==> src/rtl/au_seq.sv <==
// au_seq: single-outstanding command sequencer for the arithmetic unit.
// Issues one start pulse per accepted command, waits for done (bounded), returns result + tag.
module au_seq #(
  parameter int unsigned W       = 24,
  parameter int unsigned FRAC    = 14,
  parameter int unsigned TIMEOUT = 63,
  parameter int unsigned TAGW    = 4
) (
  input  logic            clk,
  input  logic            rst_n,
  input  logic            cmd_valid,
  output logic            cmd_ready,
  input  logic [1:0]      cmd_op,
  input  logic [1:0]      cmd_ysel,
  input  logic [W-1:0]    cmd_r,
  input  logic [W-1:0]    cmd_s,
  input  logic [W-1:0]    cmd_imm,
  input  logic [TAGW-1:0] cmd_tag,
  output logic            au_start,
  output logic [1:0]      au_op_sel,
  output logic [1:0]      au_mul_y_sel,
  output logic [W-1:0]    au_R,
  output logic [W-1:0]    au_S,
  output logic [W-1:0]    au_Iimm,
  input  logic [W-1:0]    au_result,
  input  logic            au_done,
  input  logic            au_busy,
  output logic            rsp_valid,
  input  logic            rsp_ready,
  output logic [W-1:0]    rsp_data,
  output logic [TAGW-1:0] rsp_tag,
  output logic            rsp_err
);

  localparam int unsigned CNT_W = (TIMEOUT < 1) ? 1 : $clog2(TIMEOUT + 1);

  // The result format must leave at least one integer bit beside the sign.
  if (FRAC >= W - 1) begin : g_frac_chk
    $error("au_seq: FRAC must be smaller than W-1");
  end

  typedef enum logic [1:0] {
    S_IDLE  = 2'd0,
    S_ISSUE = 2'd1,
    S_WAIT  = 2'd2,
    S_RESP  = 2'd3
  } state_e;

  state_e          state_q, state_d;
  logic [CNT_W-1:0] wait_cnt_q, wait_cnt_d;
  logic            au_start_q, au_start_d;
  logic [1:0]      op_q, op_d;
  logic [1:0]      ysel_q, ysel_d;
  logic [W-1:0]    r_q, r_d;
  logic [W-1:0]    s_q, s_d;
  logic [W-1:0]    imm_q, imm_d;
  logic            rsp_valid_q, rsp_valid_d;
  logic [W-1:0]    rsp_data_q, rsp_data_d;
  logic [TAGW-1:0] rsp_tag_q, rsp_tag_d;
  logic            rsp_err_q, rsp_err_d;

  // Held low through reset so upstream never sees a handshake while the block is held.
  assign cmd_ready = rst_n && (state_q == S_IDLE) && !au_busy;

  always_comb begin
    state_d     = state_q;
    wait_cnt_d  = wait_cnt_q;
    au_start_d  = 1'b0;
    op_d        = op_q;
    ysel_d      = ysel_q;
    r_d         = r_q;
    s_d         = s_q;
    imm_d       = imm_q;
    rsp_valid_d = rsp_valid_q;
    rsp_data_d  = rsp_data_q;
    rsp_tag_d   = rsp_tag_q;
    rsp_err_d   = rsp_err_q;

    case (state_q)
      S_IDLE: begin
        if (cmd_valid && cmd_ready) begin
          op_d       = cmd_op;
          ysel_d     = cmd_ysel;
          r_d        = cmd_r;
          s_d        = cmd_s;
          imm_d      = cmd_imm;
          rsp_tag_d  = cmd_tag;
          au_start_d = 1'b1;
          state_d    = S_ISSUE;
        end
      end
      S_ISSUE: begin
        wait_cnt_d = '0;
        state_d    = S_WAIT;
      end
      S_WAIT: begin
        // done beats the timeout when both land in the same cycle
        if (au_done) begin
          rsp_data_d  = (au_result[W-2:0] == '0) ? '0 : au_result;
          rsp_err_d   = 1'b0;
          rsp_valid_d = 1'b1;
          state_d     = S_RESP;
        end else if (wait_cnt_q == CNT_W'(TIMEOUT)) begin
          rsp_data_d  = '0;
          rsp_err_d   = 1'b1;
          rsp_valid_d = 1'b1;
          state_d     = S_RESP;
        end else begin
          wait_cnt_d = wait_cnt_q + CNT_W'(1);
        end
      end
      S_RESP: begin
        if (rsp_ready) begin
          rsp_valid_d = 1'b0;
          state_d     = S_IDLE;
        end
      end
      default: state_d = S_IDLE;
    endcase
  end

  always_ff @(posedge clk or negedge rst_n) begin
    if (!rst_n) begin
      state_q     <= S_IDLE;
      wait_cnt_q  <= '0;
      au_start_q  <= 1'b0;
      op_q        <= '0;
      ysel_q      <= '0;
      r_q         <= '0;
      s_q         <= '0;
      imm_q       <= '0;
      rsp_valid_q <= 1'b0;
      rsp_data_q  <= '0;
      rsp_tag_q   <= '0;
      rsp_err_q   <= 1'b0;
    end else begin
      state_q     <= state_d;
      wait_cnt_q  <= wait_cnt_d;
      au_start_q  <= au_start_d;
      op_q        <= op_d;
      ysel_q      <= ysel_d;
      r_q         <= r_d;
      s_q         <= s_d;
      imm_q       <= imm_d;
      rsp_valid_q <= rsp_valid_d;
      rsp_data_q  <= rsp_data_d;
      rsp_tag_q   <= rsp_tag_d;
      rsp_err_q   <= rsp_err_d;
    end
  end

  assign au_start     = au_start_q;
  assign au_op_sel    = op_q;
  assign au_mul_y_sel = ysel_q;
  assign au_R         = r_q;
  assign au_S         = s_q;
  assign au_Iimm      = imm_q;
  assign rsp_valid    = rsp_valid_q;
  assign rsp_data     = rsp_data_q;
  assign rsp_tag      = rsp_tag_q;
  assign rsp_err      = rsp_err_q;

endmodule

==> config.mk <==
export PLATFORM = asap7
export DESIGN_NAME = au_seq
export DESIGN_NICKNAME = d
export VERILOG_FILES = /design/src/rtl/au_seq.sv
export SDC_FILE = /design/constraint.sdc
export NUM_CORES = 1
export LEC_CHECK = 0
export BUFFER_PORTS_ARGS = -buffer_cell BUFx2_ASAP7_75t_R
export CAP_MARGIN = 10
export CORE_MARGIN = 2.5
export CORE_UTILIZATION = 55
export CORNER = BC
export CTS_BUF_LIST = BUFx16f_ASAP7_75t_R
export DETAILED_ROUTE_END_ITERATION = 10
export PLACE_DENSITY = 0.87
export SYNTH_ARGS = -nofsm -noshare
export SYNTH_HDL_FRONTEND = slang
export SYNTH_SLANG_ARGS = --single-unit
==> constraint.sdc <==
# times in ps, capacitances in fF
create_clock -name clk -period 450 [get_ports clk]
set_clock_uncertainty 5 [all_clocks]
set_input_delay 0 -clock clk [delete_from_list [all_inputs] [get_ports clk]]
set_output_delay 0 -clock clk [all_outputs]
set_load 5 [all_outputs]
==> flow_metrics.tcl, run 1 <==
set metrics [dict create \
    num_io_pins 218 \
    yosysWarnings 1 \
    postCtsHoldBufs 186 \
    lastStage "global routing" \
    start_util 0.5678 \
    synth_cell_types 31 \
    synth-async-reset-ratio 1.000 \
    yosys.area_share.adder 0 \
    grt_max_degree 117 \
    clock_path_buffers 2 \
    synth-compound-area-share 0.1626 \
    chipWidth_um 16.63 \
    syn_area_per_cell_um2 0.1503 \
    cts_setup_buffers 0 \
    die_h_um 16.63 \
    hpwlAfterDp_mm 1.578 \
    cts-buffers-inserted 17 \
    clkSinkCount 115 \
    syn_area_um2 74.40 \
    pre_cts_ws_ps 197.4 \
    row_count 42 \
    ys.flop_type "DFFASRHQNx1" \
    syn-instance-count 495 \
    error "[ERROR DPL-0033] detailed placement checks failed during check placement." \
    synth_comb_area_leader "compound AO/OA/AOI/OAI gates" \
    synth_top_area_share 0.5859 \
    place_congestion 0.5630 \
    ctsResizeCount 0 \
    synthXorXnorAreaFrac 0 \
    yosysSeqAreaShare 0.5859 \
    io_buffers 217 \
    synth_area_leaders "DFFASRHQNx1, AO21x1, AND2x2" \
    synth_top_cell_by_area "DFFASRHQNx1" \
    yosys_register_bits 115 \
    outcome "stopped before the end" \
    synth_simple_gate_area_share 0.1419 \
    cts.htree.levels 4 \
    cts_root_buf "BUFx16f" \
]
## cells in the mapped netlist, types with 3 or more instances
master / number
OA21x2: 6
INVx1: 118
AND4x1: 3
BUFx3: 7
NOR2x1: 3
AND2x2: 78
BUFx6f: 12
OA211x2: 4
NAND2x1: 3
OR5x1: 3
DFFASRHQNx1: 115
OR2x2: 3
AO22x2: 17
AO21x1: 80
OR4x1: 4
AND3x1: 5
OR3x1: 9
AO22x1: 6
## cells by family after synthesis
family / count (synthesis)
AO/OA/AOI/OAI: 119
buffers and inverters: 144
flip-flops: 115
other: 1
AND/OR/NAND/NOR: 116
## metrics by stage
| stage | hold WS, ps | area, um^2 | instances | util |
|---|---|---|---|---|
| floorplan | -21.90 | 79.39 | 609 | - |
| global placement | 9.843 | 95.16 | 889 | 0.7262 |
| detailed placement | 9.966 | 95.16 | 889 | 0.7262 |
| CTS | -36.74 | 114.6 | 1100 | 0.8744 |
==> inputs of run 2 (changes only) <==
- CORE_UTILIZATION: 55 -> 40
- CTS_BUF_LIST: BUFx16f_ASAP7_75t_R -> not set
- PLACE_DENSITY: 0.87 -> not set
- PLACE_DENSITY_LB_ADDON: not set -> 0.15
==> flow_metrics.tcl, run 2 <==
set metrics [dict create \
    cts_setup_buffers 0 \
    die_area_um2 347.4 \
    area_growth_pct 76.44 \
    die_h_um 18.64 \
    core_area_um2 179.3 \
    leakagePower_uw 0.06534 \
    synth_top_area_share 0.5859 \
    drt_iter0_drc 172 \
    combPwrFrac 0.530 \
    hpwlAfterDp_mm 1.563 \
    grt_max_degree 117 \
    p_int_uw 1575 \
    drt-total-wl_mm 2.560 \
    clk_latency_ps 61 \
    routedWlPerCell_um 1.895 \
    vias 7584 \
    outcome "complete, but fails checks" \
    final_nets 1350 \
    ir_drop_uv 5281 \
    yosysSeqAreaShare 0.5859 \
    cts-buffers-inserted 17 \
    grt_pass1_vias 6420 \
    ys_top_cells_by_count "INVx1, DFFASRHQNx1, AO21x1" \
    clock_path_buffers 2 \
    ys.flop_type "DFFASRHQNx1" \
    finalSetupViolCount 0 \
    drv_cap 0 \
    vias_per_cell 5.614 \
    cp.required_ps 500 \
    cts_root_buf "BUFx4" \
    cts_tree "built" \
    worstSetupEndpointType "register" \
    drt-m2-wl_um 780 \
    firstDrtPassIters 3 \
    start_kind "register" \
    crit_fanout 81 \
    row_count 49 \
    yosys_register_bits 115 \
    switching_share 0.3669 \
    finalHoldViolations 60 \
    power.switching_uw 912.8 \
    failed_checks "hold timing" \
    synth_area_leaders "DFFASRHQNx1, AO21x1, AND2x2" \
    wl_m4_um 299 \
    fill_cells 826 \
    clkSinkCount 115 \
    period_minus_slack_ps 312.3 \
    io_buffers 217 \
    power_density_nw_per_um2 18950 \
    syn_area_per_cell_um2 0.1503 \
    syn-instance-count 495 \
    ff2ff_setup_slack_ps 138 \
    utilization 0.7321 \
    layout_commonest_cell "BUFx2" \
    cts.htree.levels 4 \
    seqPwrFrac 0.281 \
    grtUsageTotal 0.07763 \
    synth_cell_types 31 \
    diodes 0 \
    critPathArrivalTime_ps 362 \
    pwr-share-clk 0.189 \
    chipWidth_um 18.64 \
    hold_ws_ps -16.17 \
    grt_pass1_wl_mm 3.402 \
    rsz0062_at_grt "false" \
    start_util 0.4149 \
    mostFrequentLayoutCells "BUFx2, INVx1, DFFASRHQNx1, TIEHIx1, AO21x1" \
    fin_crit_sh 0.6940 \
    yosysWarnings 1 \
    syn_area_um2 74.40 \
    synth-compound-area-share 0.1626 \
    place_congestion 0.5584 \
    wl_m3_mm 1.277 \
    yosysMostFrequentCell "INVx1" \
    fin_setup_tns_ps 0 \
    drive_above_1_share 0.6249 \
    synthXorXnorAreaFrac 0 \
    synth_simple_gate_area_share 0.1419 \
    synth-async-reset-ratio 1.000 \
    clk_pin_slew_worst_paths_ps 11 \
    synth_comb_area_leader "compound AO/OA/AOI/OAI gates" \
    slew_violations 0 \
    grt-ovfl-total 0 \
    finalNonFillerCells 1351 \
    ant_nets 0 \
    dp.cells 903 \
    max_slew_margin 0.2795 \
    tightest_slew_ps 230.6 \
    yosys.area_share.adder 0 \
    num_io_pins 218 \
    synth_top_cell_by_area "DFFASRHQNx1" \
    max_freq_mhz 3202 \
    hold_path.class "primary input to register" \
    critPathKind "register to register" \
    drcViolationCount 0 \
]
run 2: metrics by stage:
stage	setup WS, ps	instance area, um^2	hold slack [ps]	total power (uW)
floorplan	261.3	79.39	-21.90	1491
global placement	200.4	95.57	9.801	1753
detailed placement	190.6	95.57	9.926	1764
CTS	177.4	114.7	-53.97	2364
global route	143.8	131.3	-19.23	2563
finish	137.7	131.3	-16.17	2488
run 2: final timing paths:
path,from,endpoint,depth (start not counted)
min,au_result[16],rsp_data[16]$_DFFE_PN0P_,5
max,state_q[0]$_DFFE_PN0P_,au_Iimm[14]$_DFFE_PN0P_,6
max in group asynchronous,rst_n,au_Iimm[14]$_DFFE_PN0P_,8
max reg2reg,state_q[0]$_DFFE_PN0P_,au_Iimm[14]$_DFFE_PN0P_,6
min reg2reg,rsp_valid$_DFFE_PN0P_,rsp_valid$_DFFE_PN0P_,1
min in group asynchronous,rst_n,au_S[19]$_DFFE_PN0P_,7
run 2: layout make-up:
| type | instances | area [um^2] | area share |
|---|---|---|---|
| clock buffer | 26 | 4.913 | 0.03743 |
| clock inverter | 6 | 0.4666 | 0.003554 |
| inverter | 121 | 5.365 | 0.04087 |
| multi-input combinational | 235 | 22.67 | 0.1727 |
| sequential | 115 | 43.59 | 0.3321 |
| tap | 98 | 2.858 | 0.02177 |
| tie | 115 | 5.030 | 0.03832 |
| timing repair buffer | 635 | 46.38 | 0.3533 |
run 2: kinds of logic after synthesis:
group           Yosys count
buf+inv                 144
compound gates          119
simple gates            116
flops                   115
other cells               1
run 2: power by group through the flow:
stage               combinational, uW  sequential (uW)  clock, uW
floorplan                         803              687          0
global placement                 1050              701          0
detailed placement               1060              703          0
CTS                              1190              696        475
global route                     1370              706        489
finish                           1320              699        471
run 2: what timing repair did:
item	CTS	global route
gates resized for setup	0	0
hold endpoints to repair	229	211
hold buffers	189	227
run 2: critical path: stages (launching register included):
cell,delay (ps)
DFFASRHQNx1,63
INVx2,20
OR5x2,44
BUFx3,34
AND2x2,44
AO21x1,17
BUFx2,15
run 2: routing by layer:
layer	up-vias	share of wire	track usage
M5	0	0.079	0.04111
M3	535	0.50	0.1537
M1	2919	-	-
M7	-	0	0
M6	0	0	0
M4	167	0.12	0.04591
M2	3963	0.30	0.1419
Note: power is estimated with default switching activity, not from simulation.
==> inputs of run 3 (changes only) <==
- clock period: 450 -> 306 ps (I/O delays scaled with it)
==> flow_metrics.tcl, run 3 (same netlist as run 2, synthesis figures left out) <==
set metrics [dict create \
    fin_setup_tns_ps 0 \
    cp.required_ps 356 \
    use_m2 0.1415 \
    reg2regPathDepth 7 \
    clkSinkCount 115 \
    grt_use_m3 0.1493 \
    cts_setup_buffers 0 \
    chipWidth_um 18.64 \
    start_kind "register" \
    rsz0062_at_grt "false" \
    drcViolationCount 0 \
    cts-buffers-inserted 17 \
    grt-ovfl-total 0 \
    grtUsageTotal 0.07629 \
    core_area_um2 179.3 \
    row_count 49 \
    final_nets 1353 \
    wl_m4_um 314 \
    ant_nets 0 \
    grt_busiest_layer "M3" \
    firstDrtPassIters 4 \
    leakagePower_uw 0.06604 \
    die_h_um 18.64 \
    whs_path_depth 5 \
    area_growth_pct 77.09 \
    vias_per_cell 5.521 \
    place_congestion 0.5744 \
    grt_pass1_wl_mm 3.330 \
    diodes 0 \
    drv_cap 0 \
    power_density_nw_per_um2 27880 \
    critPathKind "register to register" \
    cts_tree "built" \
    cp_slowest_cell "DFFASRHQNx1" \
    wl_m3_mm 1.246 \
    drt_iter0_drc 175 \
    drt-m2-wl_um 777 \
    routedWlPerCell_um 1.870 \
    hold_ws_ps -16.90 \
    finalHoldViolations 72 \
    layout_commonest_cell "BUFx2" \
    tightest_slew_ps 287.8 \
    hpwlAfterDp_mm 1.600 \
    clk_pin_slew_worst_paths_ps 11 \
    grt_pass1_vias 6371 \
    crit_fanout 52 \
    period_minus_slack_ps 257.8 \
    path_cells "INVx2, OR5x2, BUFx3, OR2x2, BUFx2, OA21x2, BUFx2" \
    outcome "complete, but fails checks" \
    finalNonFillerCells 1354 \
    vias 7475 \
    max_freq_mhz 3879 \
    clock_path_buffers 2 \
    cp.depth 7 \
    clk_latency_ps 61 \
    hold_path.class "primary input to register" \
    failed_checks "hold timing" \
    max_slew_margin 0.1005 \
    worstSetupEndpointType "register" \
    fill_cells 839 \
    ir_drop_uv 7429 \
    utilization 0.7348 \
    die_area_um2 347.4 \
    slew_violations 0 \
    grt_max_degree 117 \
    use_m4 0.04534 \
    critPathArrivalTime_ps 308 \
    crit_buf_inv 4 \
    start_util 0.4149 \
    cpMostUsedCell "BUFx2" \
    cp_top_family "buffers and inverters" \
    dp.cells 907 \
    mostFrequentLayoutCells "BUFx2, INVx1, DFFASRHQNx1, TIEHIx1, AO21x1" \
    cts.htree.levels 4 \
    drt-total-wl_mm 2.532 \
    io_buffers 217 \
    cts_root_buf "BUFx4" \
    finalSetupViolCount 0 \
    fin_crit_sh 0.8425 \
    max_stage_delay_ps 66 \
    drive_above_1_share 0.6258 \
    num_io_pins 218 \
]
==> run 3: path summary, 6_finish.rpt <==
kind,slack (ps),startpoint,endpoint
max,48,state_q[1]$_DFFE_PN0P_,au_R[11]$_DFFE_PN0P_
min,-17,cmd_imm[13],au_Iimm[13]$_DFFE_PN0P_
max reg2reg,48,state_q[1]$_DFFE_PN0P_,au_R[11]$_DFFE_PN0P_
min reg2reg,34,rsp_valid$_DFFE_PN0P_,rsp_valid$_DFFE_PN0P_
max in group asynchronous,207,rst_n,au_R[20]$_DFFE_PN0P_
min in group asynchronous,-11,rst_n,au_R[0]$_DFFE_PN0P_
==> run 3: what timing repair did <==
| action | CTS | global route |
|---|---|---|
| hold buffers | 189 | 226 |
| setup endpoints to repair | 0 | 0 |
| gates resized for setup | 0 | 0 |
| endpoints found under the hold margin | 229 | 198 |
==> run 3: power by group <==
group          leakage (uW)  total (uW)  internal [uW]  switching, uW
clock network       0.00501         701            460            241
registers            0.0129        1030            918            109
logic                0.0481        1950            959            988
total                0.0660        3670           2340           1340
==> run 3: through the flow <==
step                      total power (uW)  hold slack, ps  instance area, um^2  setup slack [ps]
final                                 3674          -16.90                131.8             48.18
after global routing                  3786          -19.02                131.8             41.45
after CTS                             3487          -53.88                115.3             55.94
after detailed placement              2596           9.966                96.04             71.35
after global placement                2581           9.826                96.04             77.69
after floorplan                       2192          -21.90                79.39             117.3
==> run 3: cell type report <==
type	instances	area, um^2	area share
multi-input combinational	235	22.67	0.1721
inverter	121	5.365	0.04072
clock inverter	6	0.4520	0.003430
clock buffer	26	5.016	0.03807
tap	98	2.858	0.02169
sequential	115	43.59	0.3309
tie	115	5.030	0.03818
timing repair buffer	638	46.77	0.3550
==> run 3: per-layer routing <==
layer,vias to the layer above,share of wire
M1,2925,-
M2,3871,0.31
M3,531,0.49
M4,148,0.12
M5,0,0.076
M6,0,0
M7,-,0
==> run 3: tightest hold or removal path, stage by stage <==
cell    delay, ps
BUFx2          10
BUFx2          12
BUFx2          12
AO21x1         14
BUFx2          12
==> inputs of run 4 (changes only) <==
- ABC_AREA: not set -> 1
- clock period: 306 -> 260 ps (I/O delays scaled with it)
==> flow_metrics.tcl, run 4 <==
set metrics [dict create \
    synth-async-reset-ratio 1.000 \
    mostFrequentLayoutCells "BUFx2, INVx1, DFFASRHQNx1, TIEHIx1, NAND2x1" \
    grtUsageTotal 0.07556 \
    power.switching_uw 1779 \
    drt-m2-wl_um 826 \
    cp_slowest_cell "DFFASRHQNx1" \
    slew_violations 0 \
    tightest_slew_ps 148.6 \
    chipWidth_um 18.92 \
    clock_path_buffers 2 \
    register_area_um2 43.59 \
    critPathArrivalTime_ps 298 \
    firstDrtPassIters 4 \
    fin_crit_sh 0.9888 \
    drt_iter0_drc 143 \
    area_growth_pct 76.33 \
    routedWlPerCell_um 1.827 \
    vias_per_cell 5.470 \
    drv_cap 0 \
    place_congestion 0.5659 \
    seqPwrFrac 0.306 \
    cts-buffers-inserted 17 \
    outcome "complete, but fails checks" \
    layout_commonest_cell "BUFx2" \
    synth-compound-area-share 0.1485 \
    syn-instance-count 542 \
    hold_path.class "primary input to register" \
    clkSinkCount 115 \
    start_util 0.4139 \
    vias 7762 \
    ctsResizeCount 0 \
    drive_above_1_share 0.5868 \
    leakagePower_uw 0.07250 \
    max_freq_mhz 3890 \
    hpwlAfterDp_mm 1.618 \
    diodes 0 \
    worstSetupEndpointType "register" \
    top_layer_used "M5" \
    row_count 50 \
    synth_cell_types 20 \
    pre_cts_ws_ps 50.13 \
    combPwrFrac 0.528 \
    switching_share 0.3861 \
    wl_m4_um 307 \
    power_density_nw_per_um2 33680 \
    fin_area_um2 136.7 \
    die_area_um2 358.1 \
    critPathKind "register to register" \
    ant_nets 0 \
    yosys.area_share.adder 0 \
    yosys_register_bits 115 \
    multi_input_area_um2 26.32 \
    synth_comb_area_leader "simple AND/OR/NAND/NOR gates" \
    hold_ws_ps -15.38 \
    grt-ovfl-total 0 \
    die_h_um 18.92 \
    cp_top_family "simple AND/OR/NAND/NOR gates" \
    io_buffers 217 \
    max_slew_margin 0.5357 \
    synth_simple_gate_area_share 0.1867 \
    finalSetupViolCount 0 \
    period_minus_slack_ps 257.1 \
    crit_buf_inv 3 \
    synth_top_area_share 0.5621 \
    start_kind "register" \
    synth_area_leaders "DFFASRHQNx1, NAND2x1, OA21x2" \
    drcViolationCount 0 \
    grt_pass1_wl_mm 3.445 \
    cts_root_buf "BUFx4" \
    yosysWarnings 1 \
    path_cells "AND4x1, NAND2x2, BUFx2, BUFx6f, NAND2x1, OA21x2, BUFx2" \
    p_int_uw 2827 \
    cts.htree.levels 4 \
    max_stage_delay_ps 55 \
    syn_area_um2 77.55 \
    fin_setup_tns_ps 0 \
    clk_pin_slew_worst_paths_ps 12 \
    grt_max_degree 116 \
    core_area_um2 187.4 \
    syn_area_per_cell_um2 0.1431 \
    ir_drop_uv 9486 \
    placed_area_um2 100.1 \
    cts_tree "built" \
    grt_pass1_vias 6484 \
    yosysMostFrequentCell "INVx1" \
    wl_m3_mm 1.265 \
    crit_fanout 52 \
    synthXorXnorAreaFrac 0.004136 \
    ys.flop_type "DFFASRHQNx1" \
    cp.required_ps 301 \
    layout_setup_ws_ps 2.919 \
    ys_top_cells_by_count "INVx1, DFFASRHQNx1, NAND2x1" \
    pwr-share-clk 0.166 \
    final_nets 1417 \
    num_io_pins 218 \
    drt-total-wl_mm 2.593 \
    yosysSeqAreaShare 0.5621 \
    fill_cells 877 \
    clk_latency_ps 63 \
    cpMostUsedCell "BUFx2" \
    failed_checks "hold timing" \
    synth_top_cell_by_area "DFFASRHQNx1" \
    finalHoldViolations 40 \
]
==> run 4: cells by family after synthesis <==
| family | Yosys count |
|---|---|
| buffers and inverters | 149 |
| XOR/XNOR | 2 |
| other | 1 |
| AND/OR/NAND/NOR | 160 |
| AO/OA/AOI/OAI | 115 |
| flip-flops | 115 |
==> run 4: what timing repair did <==
| action | CTS | global route |
|---|---|---|
| setup buffers | 0 | 0 |
| hold buffers | 198 | 237 |
| hold endpoints to repair | 224 | 224 |
==> run 4: per-stage QoR <==
| step | total power, uW | hold slack, ps | utilization | instances |
|---|---|---|---|---|
| 3_5_place_dp | 3361 | 11.52 | 0.5341 | 953 |
| 2_1_floorplan | 2823 | -21.90 | - | 656 |
| 4_1_cts | 4377 | -52.50 | 0.6377 | 1182 |
| 3_3_place_gp | 3342 | 11.53 | 0.5341 | 953 |
| 6_report | 4606 | -15.38 | 0.7299 | 1419 |
| 5_1_grt | 4753 | -18.33 | 0.7299 | 1419 |
==> run 4: final timing paths <==
path / end / slack (ps) / cells after the start / start
min in group asynchronous: state_q[0]$_DFFE_PN0P_ / -0.1 / 5 / rst_n
max: au_S[7]$_DFFE_PN0P_ / 3 / 7 / state_q[1]$_DFFE_PN0P_
min reg2reg: rsp_err$_DFFE_PN0P_ / 36 / 1 / rsp_err$_DFFE_PN0P_
max in group asynchronous: au_Iimm[9]$_DFFE_PN0P_ / 184 / 6 / rst_n
max reg2reg: au_S[7]$_DFFE_PN0P_ / 3 / 7 / state_q[1]$_DFFE_PN0P_
min: au_Iimm[3]$_DFFE_PN0P_ / -15 / 5 / cmd_imm[3]
==> run 4: per-layer routing <==
layer / track usage / vias to the layer above
M4: 0.04784 / 141
M5: 0.04512 / 0
M6: 0 / 0
M3: 0.1399 / 526
M1: - / 3052
M2: 0.1419 / 4043
M7: 0 / -
==> run 4: worst reg2reg max path: stages, from the launching register on <==
cell	delay (ps)
DFFASRHQNx1	55
AND4x1	35
NAND2x2	13
BUFx2	17
BUFx6f	17
NAND2x1	64
OA21x2	20
BUFx2	14
==> run 4: cell type report <==
class / count / area share
tap: 100 / 0.02132
timing repair buffer: 657 / 0.3546
clock inverter: 7 / 0.004158
inverter: 124 / 0.03966
clock buffer: 24 / 0.03220
sequential: 115 / 0.3188
multi-input combinational: 277 / 0.1925
tie: 115 / 0.03678
==> run 4: power by group through the flow <==
stage | Sequential (uW) | Combinational, uW | Clock [uW]
5_1_grt | 1430 | 2530 | 794
6_report | 1410 | 2430 | 763
2_1_floorplan | 1400 | 1430 | 0
4_1_cts | 1410 | 2200 | 770
3_5_place_dp | 1420 | 1940 | 0
3_3_place_gp | 1410 | 1930 | 0
